===== src/rtl/watch_btn_ctrl.sv =====
// Button front end for the stopwatch/display core: sync, debounce and press-edge
// detection per button, then the mode FSM and the held command code.
module watch_btn_ctrl #(
    parameter int DB_CYCLES = 4,
    parameter int NBTN      = 8
) (
    input  logic            clk,
    input  logic            rst_n,
    input  logic [NBTN-1:0] btn_n,
    output logic [3:0]      state,
    output logic [3:0]      flag,
    output logic [NBTN-1:0] btn_level,
    output logic [NBTN-1:0] btn_evt
);
    localparam int CW = $clog2(DB_CYCLES + 1);
    localparam logic [CW-1:0] CNT_LAST = CW'(DB_CYCLES - 1);

    localparam int B_MODE  = 0;
    localparam int B_START = 1;
    localparam int B_CLEAR = 2;
    localparam int B_SET   = 3;
    localparam int B_UP    = 4;
    localparam int B_DOWN  = 5;

    localparam logic [3:0] F_IDLE  = 4'd0;
    localparam logic [3:0] F_CLEAR = 4'd5;
    localparam logic [3:0] F_PAUSE = 4'd6;
    localparam logic [3:0] F_RUN   = 4'd7;
    localparam logic [3:0] F_EDIT  = 4'd8;
    localparam logic [3:0] F_INC   = 4'd9;
    localparam logic [3:0] F_DEC   = 4'd10;

    typedef enum logic [3:0] {
        ST_CLOCK = 4'd1,
        ST_SW    = 4'd2,
        ST_TIMER = 4'd3,
        ST_ALARM = 4'd4
    } mode_e;

    logic [NBTN-1:0] sync1_q, sync2_q, level_q, prev_q, evt_q;
    logic [CW-1:0]   cnt_q [NBTN];

    mode_e      state_q, state_d;
    logic [3:0] sw_q, sw_d, oth_q, oth_d, flag_q, flag_d;
    logic       inc_d, dec_d;

    // A level change is accepted only after DB_CYCLES consecutive differing samples.
    always_ff @(posedge clk or negedge rst_n) begin
        if (!rst_n) begin
            sync1_q <= '0;
            sync2_q <= '0;
            level_q <= '0;
            prev_q  <= '0;
            evt_q   <= '0;
            for (int i = 0; i < NBTN; i++) cnt_q[i] <= '0;
        end else begin
            sync1_q <= ~btn_n;
            sync2_q <= sync1_q;
            prev_q  <= level_q;
            evt_q   <= level_q & ~prev_q;
            for (int i = 0; i < NBTN; i++) begin
                if (sync2_q[i] != level_q[i]) begin
                    if (cnt_q[i] == CNT_LAST) begin
                        level_q[i] <= sync2_q[i];
                        cnt_q[i]   <= '0;
                    end else begin
                        cnt_q[i] <= cnt_q[i] + 1'b1;
                    end
                end else begin
                    cnt_q[i] <= '0;
                end
            end
        end
    end

    // Only the highest-priority event in a cycle acts; lower ones are dropped.
    always_comb begin
        state_d = state_q;
        sw_d    = sw_q;
        oth_d   = oth_q;
        inc_d   = 1'b0;
        dec_d   = 1'b0;
        case (state_q)
            ST_CLOCK, ST_SW, ST_TIMER, ST_ALARM: begin
                if (evt_q[B_MODE]) begin
                    oth_d = F_IDLE;
                    case (state_q)
                        ST_CLOCK: state_d = ST_SW;
                        ST_SW:    state_d = ST_TIMER;
                        ST_TIMER: state_d = ST_ALARM;
                        default:  state_d = ST_CLOCK;
                    endcase
                end else if (evt_q[B_CLEAR]) begin
                    if (state_q == ST_SW) sw_d = F_CLEAR;
                end else if (evt_q[B_START]) begin
                    if (state_q == ST_SW) sw_d = (sw_q == F_RUN) ? F_PAUSE : F_RUN;
                end else if (evt_q[B_SET]) begin
                    if (state_q != ST_SW) oth_d = (oth_q == F_EDIT) ? F_IDLE : F_EDIT;
                end else if (evt_q[B_UP]) begin
                    inc_d = (state_q != ST_SW) && (oth_q == F_EDIT);
                end else if (evt_q[B_DOWN]) begin
                    dec_d = (state_q != ST_SW) && (oth_q == F_EDIT);
                end
            end
            default: state_d = ST_CLOCK;
        endcase

        // INC/DEC are single-cycle overlays; oth_q itself stays at EDIT.
        if (state_d == ST_SW) flag_d = sw_d;
        else if (inc_d)       flag_d = F_INC;
        else if (dec_d)       flag_d = F_DEC;
        else                  flag_d = oth_d;
    end

    always_ff @(posedge clk or negedge rst_n) begin
        if (!rst_n) begin
            state_q <= ST_CLOCK;
            sw_q    <= F_PAUSE;
            oth_q   <= F_IDLE;
            flag_q  <= F_IDLE;
        end else begin
            state_q <= state_d;
            sw_q    <= sw_d;
            oth_q   <= oth_d;
            flag_q  <= flag_d;
        end
    end

    assign state     = state_q;
    assign flag      = flag_q;
    assign btn_level = level_q;
    assign btn_evt   = evt_q;
endmodule

===== config.mk =====
export PLATFORM = asap7
export DESIGN_NAME = watch_btn_ctrl
export DESIGN_NICKNAME = d
export VERILOG_FILES = /design/src/rtl/watch_btn_ctrl.sv
export SDC_FILE = /design/constraint.sdc
export NUM_CORES = 1
export LEC_CHECK = 0
export BUFFER_PORTS_ARGS = -buffer_cell BUFx2_ASAP7_75t_R
export CAP_MARGIN = 20
export CELL_PAD_IN_SITES_DETAIL_PLACEMENT = 0
export CELL_PAD_IN_SITES_GLOBAL_PLACEMENT = 1
export CORE_MARGIN = 1.2
export CORE_UTILIZATION = 49
export CORNER = TC
export CTS_CLUSTER_DIAMETER = 30
export CTS_CLUSTER_SIZE = 40
export DETAILED_ROUTE_END_ITERATION = 7
export GPL_TIMING_DRIVEN = 0
export HOLD_SLACK_MARGIN = 3.0
export MAX_ROUTING_LAYER = M5
export PLACE_DENSITY_LB_ADDON = 0.1
export SYNTH_ARGS = -nofsm -noshare
export SYNTH_HDL_FRONTEND = slang
export SYNTH_SLANG_ARGS = --single-unit

===== constraint.sdc =====
# times in ps, capacitances in fF
create_clock -name clk -period 310 [get_ports clk]
set_input_delay 46.5 -clock clk [delete_from_list [all_inputs] [get_ports clk]]
set_output_delay 46.5 -clock clk [all_outputs]
set_load 3 [all_outputs]

# == Word-level counts from Yosys, hierarchy flattened ==
# Index checks and enable logic that the tools add are counted.
# totals
word_cells,118
register_bits,80
inputBits,10
output_inout_bits,24
# op_classes
bitwise,3
n_reduce_logical,10
muxes,49
addsub,8
eq_ne,24
# ops
cell,n
4-bit 2-to-1 mux,18
3-bit 2-to-1 mux,16
"3-bit by 1-bit adder with 3-bit output, second input constant",8
"3-bit by 2-bit == test with 1-bit output, second input constant",8
8-bit inverter,2
2-bit AND reduction,8
1-bit 2-to-1 mux,14
"4-bit by 2-bit == test with 1-bit output, second input constant",3
3-bit one-hot mux with 3 select lines,1
8-bit AND,1
"4-bit by 3-bit == test with 1-bit output, second input constant",2
1-bit != test,8
"4-bit by 1-bit == test with 1-bit output, second input constant",1
"4-bit == test, second input constant",1
"4-bit by 2-bit != test with 1-bit output, second input constant",1
4-bit OR reduction,1
1-bit logical AND,1

# == Longest topological paths before layout ==
# Gate-level depths: netlist (run 1).
# logic_depth
depth_word,12
ltp_mapped,6
depth_no_buf,5

# == Least setup slack after synthesis (run 1) ==
# OpenSTA, ideal clock, no wires.
# synth_timing
path_type,register -> register
from,reg state_q[2] (netlist: state[2])
to,reg flag_q[3] (netlist: flag[3])
setup_ps,26.5
required_time_ps,283.5
t_arrival_ps,217.0
path_slack_ps,66.5
period_less_slack_ps,243.5
path_buffers,0
path_stages_with_launch,6
cell_sequence,DFFASRHQNx1 > INVx6 > XNOR2x1 > AND4x1 > AOI211x1 > OAI21x1
# synth_via
elab_chain_len,12
word_cells_on_any_way,39
cone_classes,eq/ne: 6; mux: 31; reduce/logical: 2
# synth_rtl
item,line_no,rtl
"start, declared",43,"mode_e state_q, state_d;"
"start signal, assigned",122,state_q <= state_d;
4-bit by 2-bit != test with 1-bit output,"98, 100, 102",
1-bit logical AND,"100, 102",
1-bit 2-to-1 mux,101,end else if (evt_q[B_DOWN]) begin
1-bit 2-to-1 mux,99,end else if (evt_q[B_UP]) begin
1-bit 2-to-1 mux,97,end else if (evt_q[B_SET]) begin
1-bit 2-to-1 mux,95,end else if (evt_q[B_START]) begin
1-bit 2-to-1 mux,93,end else if (evt_q[B_CLEAR]) begin
1-bit 2-to-1 mux,85,if (evt_q[B_MODE]) begin
1-bit 2-to-1 mux,83,case (state_q)
4-bit 2-to-1 mux,111,else if (dec_d) flag_d = F_DEC;
4-bit 2-to-1 mux,110,else if (inc_d) flag_d = F_INC;
4-bit 2-to-1 mux *,109,if (state_d == ST_SW) flag_d = sw_d;
net flag_d[3],44,"logic [3:0] sw_q, sw_d, oth_q, oth_d, flag_q, flag_d;"
"end signal, assigned",125,flag_q <= flag_d;
"end, declared",44,
# The timed path passes the listed nets; every way through them passes the cells marked *.
# A chain may end at the register's enable or synchronous reset.

# == Final worst setup path (run 1) ==
# layout_timing
from,reg state_q[2] (netlist: state[2])
to,reg flag_q[0] (netlist: flag[0])
# Same word-level chain as after synthesis.

==> metrics, run 1 <==
result of the run=finished, final reports clean; IO buf count=32; actual slew at the worst max-slew pin=114 ps; die outline area=roughly 150 um^2; top-area cell type share of the netlist area=0.645; floorplan die height=~12 um; synthesized cell area=46.4 um^2; period utilisation layout=0.833; clock skew after layout=about 6.7 ps; count of final hold-check violations=0; pin count of the biggest net entering global routing=30; Switching Fraction=0.357; Post CTS Setup Buffer Count=0; Routed WL=595 um; count leader, synth=DFFASRHQNx1_ASAP7_75t_R; # fillers=515; leakage power summed over all cells=34.4 nW; cells traversed along the worst timing path=INVx6 -> OR3x1 -> AO21x2 -> AO21x1 -> AOI22x1; share of final-layout standard cells stronger than drive strength 1=0.320; final global-route overflow total=0; width of the die=12.1 um; worst vdd ir=a little over 5 mV; starting utilization of the core area=0.508; clock tree buffer depth=2; cell with the biggest individual delay on the critical path=DFFASRHQNx1_ASAP7_75t_R; insertion delay of the later-clocked pin in the worst-skew pair=66 ps; flops & latches, synth=79; number of distinct library cell variants in the gate-level netlist after synthesis=28; root buffer cell=BUFx2_ASAP7_75t_R; combined global-route utilization of all metal layers=0.0710; data required time of the worst path=roughly 350 ps; endpoints failing setup=0; Pint=approximately 0.68 mW; number of CTS-inserted buffers=9; type of the worst min-delay path=primary input to async pin; Post-CTS Resized=0; cells after synthesis=270; Detail Route M4 WL=32 um; via count=2542; cell type contributing the most total cell area after synthesis=DFFASRHQNx1_ASAP7_75t_R; TritonCTS clock tree=done; Pwr Density=18300 mW/mm^2; total number of clock tree sinks=79; number of inserted diodes=0; Area Overhead vs Synth=24.3%; Final TNS setup=0 ps; Top Ports=34; fin worst setup slack=51.7 ps; proportion of synthesized chip area in sequential cells=0.645; estimated wirelength of the detail-placed design=444 um; layout net count=420; critical path capture point type=register; WHS=5.65 ps; remaining routing DRC violations=0; mean instance size in the synthesized netlist=between 0.15 and 0.2 um^2; weighted congestion at the end of routability-driven global placement=0.599; max-cap viol count=0; switching power total=0.377 mW; Detailed Route Iter0 Violations=56; CTS H-Tree Depth=3; most common flop cell mapped by yosys=DFFASRHQNx1_ASAP7_75t_R; min Tclk post-route=258 ps; maximum fanout encountered on the critical timing path=6; DRT Pass-1 Iters=4; Synthesis Warnings=1; highest routed metal layer=M5; dpl ws=56.2 ps; highest cell delay on the worst timing path=96 ps; max_slew headroom=0.644; floorplan core area=91.3 um^2; post-CTS clock slew at the launch and capture registers of the worst setup and hold paths=38 ps; wire length on M3=297 um; wire length of the first global-routing pass=1070 um; DRT antenna net count=0; via count of the first global-routing pass=2504; row cnt=35; FMAX=3870 MHz; setup repair after global routing missed its margin=false; average vias per placed instance=5.24; average wire length per cell after detail routing=1.23 um; Crit Path Class=register to register; proportion of power drawn by flip-flops and latches=0.437; critical path startpoint category=register; top cells by area, synth=DFFASRHQNx1_ASAP7_75t_R 65%, INVx1_ASAP7_75t_R 6.0%, AND2x2_ASAP7_75t_R 5.7%; number of pins with negative max-slew slack in the final report=0; CP arrival=303 ps; most instantiated cells after synthesis=79 x DFFASRHQNx1_ASAP7_75t_R, 64 x INVx1_ASAP7_75t_R, 30 x AND2x2_ASAP7_75t_R; Logic pwr share=0.392; M2 wire length=245 um; part of the total power dissipated in the clock network=0.171; ys async rst share=1.00; number of hold buffers added after cts=17
[stage by stage]
stage               area, um^2   util  instances  power [mW]
floorplan                 49.8      -        348       0.798
finish                    57.7  0.632        485        1.06
detailed placement        54.9  0.600        452       0.886
global route              57.7  0.632        485        1.10
CTS                       57.7  0.632        485        1.06
global placement          54.2  0.593        450       0.878
[sequential cells by signal (all words and copies together), names as in the netlist]
| signal | cells |
|---|---|
| sync2_q | 8 |
| cnt_q | 24 |
| btn_evt | 8 |
| state | 3 |
| sw_q | 4 |
| oth_q | 4 |
| btn_level | 8 |
| prev_q | 8 |
| sync1_q | 8 |
| flag | 4 |
[power groups by stage]
stage / combinational, mW / sequential, mW / clock, mW
finish: 0.413 / 0.461 / 0.180
global placement: 0.407 / 0.471 / 0
detailed placement: 0.413 / 0.473 / 0
floorplan: 0.335 / 0.463 / 0
global route: 0.438 / 0.469 / 0.192
CTS: 0.418 / 0.463 / 0.183
[cell type report]
| class | instances | area (um^2) | area share |
|---|---|---|---|
| flip-flops and latches | 79 | 29.9 | 0.519 |
| multi-input cells | 121 | 13.2 | 0.228 |
| repair buffers | 51 | 4.21 | 0.0730 |
| tie cells | 80 | 3.50 | 0.0607 |
| inverters | 65 | 2.92 | 0.0505 |
| well taps | 70 | 2.04 | 0.0354 |
| clock buffers | 13 | 1.34 | 0.0232 |
| plain buffers | 3 | 0.306 | 0.00531 |
| clock inverters | 3 | 0.262 | 0.00455 |
[layer usage]
layer	GRT usage	up-vias
M1	-	1016
M3	0.109	86
M5	0.0226	0
M2	0.122	1413
M7	-	-
M4	0.0144	27
M6	-	0
[cell families (layout without fill, tap and decap cells)]
logic type / count (synthesis) / count (layout) / synth area share
other: 2 / 80 / 0.00188
AND/OR/NAND/NOR: 66 / 66 / 0.128
AO/OA/AOI/OAI: 37 / 37 / 0.0936
buffers and inverters: 68 / 135 / 0.0694
XOR/XNOR: 18 / 18 / 0.0625
flip-flops: 79 / 79 / 0.645
[path summary, 6_finish.rpt]
path                                  from         end  slack [ps]  depth (start not counted)
worst min register to register  sync1_q[3]  sync2_q[3]          40                          1
worst max register to register    state[2]     flag[0]          52                          5
worst max-delay path              state[2]     flag[0]          52                          5
min in group clk                  btn_n[5]  sync1_q[5]           8                          4
max in group asynchronous            rst_n     sw_q[1]         206                          3
worst min-delay path                 rst_n   prev_q[6]           6                          2
[worst max-delay path: cells and delay by family (launching register included)]
| family | cells | cell delay (ps) |
|---|---|---|
| AO/OA/AOI/OAI | 3 | 80 |
| buffers and inverters | 1 | 18 |
| flip-flops | 1 | 96 |
| AND/OR/NAND/NOR | 1 | 42 |
[layout by cell type (no fill, tap or decap)]
cell / Yosys / final
DFFASRHQNx1_ASAP7_75t_R: 79 / 79
TIEHIx1_ASAP7_75t_R: 1 / 79
INVx1_ASAP7_75t_R: 64 / 64
BUFx2_ASAP7_75t_R: 1 / 60
AND2x2_ASAP7_75t_R: 30 / 30
XOR2x2_ASAP7_75t_R: 16 / 16
NOR2x1_ASAP7_75t_R: 14 / 14
OR3x1_ASAP7_75t_R: 10 / 10
AOI21x1_ASAP7_75t_R: 10 / 10
OA211x2_ASAP7_75t_R: 8 / 8
OA21x2_ASAP7_75t_R: 5 / 5
NAND2x1_ASAP7_75t_R: 4 / 4
AO21x1_ASAP7_75t_R: 4 / 4
OAI21x1_ASAP7_75t_R: 3 / 3
AOI211x1_ASAP7_75t_R: 3 / 3
OR4x1_ASAP7_75t_R: 3 / 3
AND4x1_ASAP7_75t_R: 3 / 3
BUFx10_ASAP7_75t_R: 0 / 3
INVx4_ASAP7_75t_R: 0 / 3
AOI22x1_ASAP7_75t_R: 2 / 2
BUFx16f_ASAP7_75t_R: 0 / 2
INVx6_ASAP7_75t_R: 1 / 1
BUFx6f_ASAP7_75t_R: 1 / 1
AND2x4_ASAP7_75t_R: 1 / 1
AO32x1_ASAP7_75t_R: 1 / 1
XNOR2x2_ASAP7_75t_R: 1 / 1
XNOR2x1_ASAP7_75t_R: 1 / 1
AO21x2_ASAP7_75t_R: 1 / 1
BUFx3_ASAP7_75t_R: 1 / 1
AND3x1_ASAP7_75t_R: 1 / 1
TIELOx1_ASAP7_75t_R: 1 / 1
No activity file was read; power rests on OpenSTA's default activity.
==> inputs of run 2 (changes only) <==
--- a/config.mk
+++ b/config.mk
@@ -5,12 +5,13 @@
 export SDC_FILE = /design/constraint.sdc
 export NUM_CORES = 1
 export LEC_CHECK = 0
+export ABC_AREA = 1
 export BUFFER_PORTS_ARGS = -buffer_cell BUFx2_ASAP7_75t_R
 export CAP_MARGIN = 20
 export CELL_PAD_IN_SITES_DETAIL_PLACEMENT = 0
 export CELL_PAD_IN_SITES_GLOBAL_PLACEMENT = 1
 export CORE_MARGIN = 1.2
-export CORE_UTILIZATION = 49
+export CORE_UTILIZATION = 44
 export CORNER = TC
 export CTS_CLUSTER_DIAMETER = 30
 export CTS_CLUSTER_SIZE = 40
==> constraint.sdc (replaced) <==
# times in ps, capacitances in fF
create_clock -name clk -period 215 [get_ports clk]
set_input_delay 32.25 -clock clk [delete_from_list [all_inputs] [get_ports clk]]
set_output_delay 32.25 -clock clk [all_outputs]
set_load 3 [all_outputs]
==> run 2 against run 1 <==
  * The flow now finishes with violations (negative setup slack)
  * Worst hold slack gained 6.5 ps
  * Sequential power rose by 35%
  * Final area grew 12%
  * Setup slack worse by 84 ps
  * Flip-flop and latch count unchanged
  * Sequential share of layout area decreased by 5.7 points
  * Synthesized cell count grew 8.9%
  * Largest cell class unchanged
==> metrics, run 2 <==
result of the run=finished with violations; violations in the final reports=negative setup slack; cells after synthesis=between 200 and 300; Biggest register=cnt_q; Reg-to-Reg Start=state[0]; Endpoint, Worst Hold=sync1_q[3]; number of CTS-inserted buffers=9; average vias per placed instance=4.99; pin count of the biggest net entering global routing=36; worst vdd ir=10.9 mV; # fillers=~570; Non-Filler Instances=564; Area Overhead vs Synth=35.1%; endpoint of the lowest-slack register-to-register path=flag[1]; highest cell delay on the worst timing path=66 ps; via count of the first global-routing pass=around 2800; max-cap viol count=0; hold-critical path depth=5; starting utilization of the core area=0.451; wire length on M3=370 um; leakage power summed over all cells=43.6 nW; CP arrival=293 ps; final global-route overflow total=0; insertion delay of the later-clocked pin in the worst-skew pair=approximately 65 ps; fin worst setup slack=-32.2 ps; IO buf count=32; worst reg-to-reg path cell count=8; cell with the biggest individual delay on the critical path=DFFASRHQNx1_ASAP7_75t_R; die outline area=165 um^2; M2 wire length=between 200 and 300 um; cells traversed along the worst timing path=BUFx6f -> NAND2x2 -> XOR2x2 -> NAND2x2 -> NOR2x2 -> INVx3 -> OAI21x1 -> NAND2x2; TritonCTS clock tree=done; type of the worst min-delay path=primary input to register; critical path capture point type=register; Reg2Reg Setup Slack=-32 ps; most instantiated cells after synthesis=79 x DFFASRHQNx1_ASAP7_75t_R, 61 x INVx1_ASAP7_75t_R, 30 x NAND2x1_ASAP7_75t_R; number of flip-flops under the largest register name=24; flops & latches, synth=79; setup repair after global routing missed its margin=true; estimated wirelength of the detail-placed design=about 490 um; remaining routing DRC violations=0; actual slew at the worst max-slew pin=64.3 ps; number of distinct library cell variants in the gate-level netlist after synthesis=23; combined global-route utilization of all metal layers=0.0748; period utilisation layout=1.15; floorplan core area=106 um^2; Crit Path Class=register to register; max_slew headroom=0.799; Synthesis Warnings=1; critical path startpoint category=register; layout net count=493; commonest cells after routing, fill and taps aside=79 x DFFASRHQNx1_ASAP7_75t_R, 79 x TIEHIx1_ASAP7_75t_R, 57 x BUFx2_ASAP7_75t_R, 48 x INVx1_ASAP7_75t_R, 39 x BUFx3_ASAP7_75t_R; weighted congestion at the end of routability-driven global placement=between 0.5 and 0.6; area used by multi-input combinational logic=14.8 um^2; total number of clock tree sinks=79; root buffer cell=BUFx2_ASAP7_75t_R; synthesized cell area=48.0 um^2; mean instance size in the synthesized netlist=about 0.16 um^2; data required time of the worst path=approximately 260 ps; proportion of synthesized chip area in sequential cells=0.624; count of final hold-check violations=0; DRT Pass-1 Iters=4; DRT antenna net count=0; row cnt=38; area occupied by registers=~30 um^2; number of inserted diodes=0; average wire length per cell after detail routing=between 1 and 1.5 um; WHS=approximately 12 ps; ys async rst share=1.00; clock skew after layout=6.27 ps; crit-path most repeated cell=NAND2x2_ASAP7_75t_R; Pwr Density=26400 mW/mm^2; dominant delay contributor by cell family on the critical path=simple AND/OR/NAND/NOR gates; number of pins with negative max-slew slack in the final report=0; buffer and inverter count on the worst path=2; Final TNS setup=-212 ps; via count=2815; share of final-layout standard cells stronger than drive strength 1=0.365; FMAX=4050 MHz; DP Cell Count=482; count leader, synth=DFFASRHQNx1_ASAP7_75t_R; CTS H-Tree Depth=3; Top Ports=34; cell type contributing the most total cell area after synthesis=DFFASRHQNx1_ASAP7_75t_R; min Tclk post-route=247 ps; Routed WL=705 um; width of the die=12.8 um; wire length of the first global-routing pass=1230 um; Detailed Route Iter0 Violations=55; Detail Route M4 WL=45 um; most common flop cell mapped by yosys=DFFASRHQNx1_ASAP7_75t_R; maximum fanout encountered on the critical timing path=7; top-area cell type share of the netlist area=0.624; endpoints failing setup=12; floorplan die height=12.8 um; post-CTS clock slew at the launch and capture registers of the worst setup and hold paths=38 ps; clock tree buffer depth=2; hold path startpoint=btn_n[3]; top cells by area, synth=DFFASRHQNx1_ASAP7_75t_R 62%, INVx1_ASAP7_75t_R 5.6%, NAND2x1_ASAP7_75t_R 5.5%
==> run 2: cell count changes in the layout (fill, tap and decap cells not counted), sizes merged, moves of 4 or more <==
| cell | change |
|---|---|
| BUF | +50 |
| NAND2 | +30 |
| AND3 | +17 |
| NOR2 | +15 |
| AND2 | -11 |
| OR3 | -10 |
| OA211 | -8 |
| XOR2 | -7 |
| OAI21 | +5 |
| AO21 | +4 |
==> run 2: layout make-up <==
class	count	area share
plain buffers	4	0.00787
clock buffers	13	0.0162
clock inverters	3	0.00337
inverters	64	0.0483
multi-input cells	145	0.228
flip-flops and latches	79	0.462
well taps	76	0.0342
tie cells	80	0.0540
repair buffers	100	0.146
==> run 2: layer usage <==
metal / GRT usage / part of all wire
M2: 0.118 / 0.37
M4: 0.0207 / 0.064
M7: - / 0
M6: - / 0
M5: 0.0283 / 0.043
M3: 0.115 / 0.52
==> run 2: logic make-up (layout without fill, tap and decap cells) <==
logic type / count (synthesis) / after routing / synth area share
flip-flops: 79 / 79 / 0.624
other: 2 / 80 / 0.00182
AND/OR/NAND/NOR: 108 / 108 / 0.213
buffers and inverters: 68 / 184 / 0.0693
XOR/XNOR: 9 / 9 / 0.0301
AO/OA/AOI/OAI: 28 / 28 / 0.0617
==> run 2: timing repair <==
action | in CTS | in global routing
pin swaps | 13 | 2
setup endpoints to repair | 23 | 25
hold endpoints to repair | 52 | 0
resized for setup | 35 | 19
hold buffers | 28 | 0
gates cloned | 0 | 0
setup buffers | 28 | 10
==> run 2: power by group <==
group / switching (mW) / total, mW / internal, mW
logic: 0.425 / 0.869 / 0.443
clock network: 0.142 / 0.219 / 0.0766
registers: 0.0869 / 0.624 / 0.537
total: 0.654 / 1.71 / 1.06
==> run 2: worst reg2reg max path: cells and delay by family (launching register included) <==
kind | cells | stage delay (ps)
flip-flops | 1 | 66
buffers and inverters | 2 | 43
AO/OA/AOI/OAI | 1 | 17
AND/OR/NAND/NOR | 4 | 70
XOR/XNOR | 1 | 33
==> run 2: metrics by stage <==
step / total power [mW] / worst slack, ps / util / area (um^2)
after floorplan: 1.15 / -34.4 / - / 51.4
after global placement: 1.27 / -52.5 / 0.526 / 56.0
after detailed placement: 1.28 / -53.3 / 0.532 / 56.6
after CTS: 1.65 / -33.2 / 0.595 / 63.3
after global routing: 1.79 / -43.2 / 0.610 / 64.8
final: 1.71 / -32.2 / 0.610 / 64.8
==> run 2: worst max path at each step <==
stage               cells past startpoint     start  slack (ps)  endpoint
finish                                  8  state[0]         -32   flag[1]
floorplan                               7  state[1]         -34   flag[0]
global placement                        7  state[1]         -53   flag[0]
CTS                                     8  state[0]         -33   flag[1]
global route                            8  state[0]         -43   flag[1]
detailed placement                      7  state[1]         -53   flag[1]
==> inputs of run 3 (changes only) <==
==> constraint.sdc (replaced) <==
# times in ps, capacitances in fF
create_clock -name clk -period 215 [get_ports clk]
set_input_delay 10.75 -clock clk [delete_from_list [all_inputs] [get_ports clk]]
set_output_delay 10.75 -clock clk [all_outputs]
set_load 3 [all_outputs]
==> run 3 against run 2 <==
  * The flow still finishes with violations (negative setup slack)
  * Cell count down 1.6%
  * Clock power about the same
  * Non-clock buffer count shrank 9
  * Clock skew barely moved
  * Wire length decreased by 1.3%
  * Via count is essentially flat
  * Sequential power about the same
  * Critical path type unchanged
  * Largest power group unchanged
==> metrics, run 3 (synthesis gave the netlist of run 2 again) <==
weighted congestion at the end of routability-driven global placement=0.553; DRT Pass-1 Iters=4; leading cell type in the layout, fill and taps excluded=BUFx2_ASAP7_75t_R; endpoints failing setup=7; layout net count=around 480; clock skew after layout=around 6.3 ps; cell area reported after detailed placement=between 50 and 60 um^2; number of CTS-inserted buffers=9; insertion delay of the later-clocked pin in the worst-skew pair=65 ps; width of the die=12.8 um; Reg-to-Reg Start=state[0]; average wire length per cell after detail routing=1.25 um; critical path startpoint category=register; Design Area, Final=62.8 um^2; fin worst setup slack=-32.8 ps; maximum fanout encountered on the critical timing path=7; wire length of the first global-routing pass=between 1000 and 1500 um; max_slew headroom=0.767; worst vdd ir=9.11 mV; root buffer cell=BUFx2_ASAP7_75t_R; worst reg-to-reg path cell count=8; hold-critical path depth=7; post-layout total power=1.57 mW; max-cap viol count=0; Area Overhead vs Synth=30.8%; final global-route overflow total=0; floorplan die height=12.8 um; Pwr Density=25000 mW/mm^2; TritonCTS clock tree=done; data required time of the worst path=about 260 ps; estimated wirelength of the detail-placed design=~490 um; post-CTS clock slew at the launch and capture registers of the worst setup and hold paths=between 30 and 40 ps; cells traversed along the worst timing path=BUFx6f -> NAND2x2 -> XOR2x2 -> NAND2x2 -> NOR2x2 -> INVx3 -> OAI21x1 -> NAND2x2; result of the run=finished with violations; clock tree buffer depth=2; CP arrival=between 200 and 300 ps; via count=~2800; endpoint of the lowest-slack register-to-register path=flag[1]; number of pins with negative max-slew slack in the final report=0; share of final-layout standard cells stronger than drive strength 1=0.330; starting utilization of the core area=0.451; row cnt=38; Detailed Route Iter0 Violations=59; Biggest register=cnt_q; Endpoint, Worst Hold=sync1_q[3]; total number of clock tree sinks=79; FMAX=4030 MHz; cell with the biggest individual delay on the critical path=DFFASRHQNx1_ASAP7_75t_R; crit-path most repeated cell=NAND2x2_ASAP7_75t_R; combined global-route utilization of all metal layers=0.0741; min Tclk post-route=248 ps; type of the worst min-delay path=primary input to register; commonest cells after routing, fill and taps aside=84 x BUFx2_ASAP7_75t_R, 79 x DFFASRHQNx1_ASAP7_75t_R, 79 x TIEHIx1_ASAP7_75t_R, 59 x INVx1_ASAP7_75t_R, 28 x NAND2x1_ASAP7_75t_R; critical path capture point type=register; actual slew at the worst max-slew pin=about 75 ps; floorplan core area=106 um^2; period utilisation layout=1.15; violations in the final reports=negative setup slack; Reg2Reg Setup Slack=-33 ps; die outline area=about 160 um^2; remaining routing DRC violations=0; count of final hold-check violations=0; via count of the first global-routing pass=2756; DRT antenna net count=0; average vias per placed instance=around 5.1; Routed WL=696 um; Top Ports=34; number of inserted diodes=0; CTS H-Tree Depth=3; setup repair after global routing missed its margin=true; Crit Path Class=register to register; pin count of the biggest net entering global routing=36; number of flip-flops under the largest register name=24; WHS=22.1 ps; leakage power summed over all cells=39.2 nW; highest cell delay on the worst timing path=66 ps; hold path startpoint=btn_n[3]; IO buf count=32
## run 3: timing repair
item,4_1_cts,5_1_grt
endpoints found under the setup margin,10,14
setup buffers,9,3
pin swaps,12,3
hold endpoints to repair,52,5
hold buffers,40,5
gates resized for setup,14,5
## run 3: how the worst max path moves through the flow
| stage | endpoint | from |
|---|---|---|
| finish | flag[1] | state[0] |
| global route | flag[1] | state[0] |
| CTS | flag[1] | state[0] |
| detailed placement | flag[1] | state[1] |
| global placement | flag[0] | state[1] |
| floorplan | flag[0] | state[1] |
## run 3: layout make-up
cell class              count  area, um^2
fillers                   583        43.6
flip-flops and latches     79        29.9
multi-input cells         145        14.8
repair buffers             91        7.57
tie cells                  80        3.50
inverters                  64        2.95
well taps                  76        2.22
clock buffers              13        1.05
plain buffers               4       0.510
clock inverters             3       0.219
## run 3: critical path, delay by kind of cell (launching register included)
kind,cells,cell delay (ps)
XOR/XNOR,1,33
flip-flops,1,66
AO/OA/AOI/OAI,1,17
buffers and inverters,2,43
AND/OR/NAND/NOR,4,68
## run 3: per-layer routing
metal / part of all wire / wire length [um] / GRT usage
M7: 0 / 0 / -
M6: 0 / 0 / -
M5: 0.042 / 29 / 0.0275
M4: 0.062 / 43 / 0.0205
M3: 0.53 / 368 / 0.114
M2: 0.37 / 255 / 0.117
## run 3: per-stage QoR
stage           util  setup WS (ps)  std cells  setup TNS, ps
3_5_place_dp   0.532          -53.3        482           -205
3_3_place_gp   0.526          -52.5        480           -207
5_1_grt        0.590          -42.9        555           -247
2_1_floorplan      -          -34.4        372           -124
4_1_cts        0.583          -33.2        547           -170
6_report       0.590          -32.8        555           -167
## run 3: power breakdown
part           leakage [nW]  switching [mW]  internal [mW]
clock network          1.29           0.142         0.0766
registers              12.9          0.0871          0.537
logic                  25.0           0.392          0.333
total                  39.2           0.620          0.947
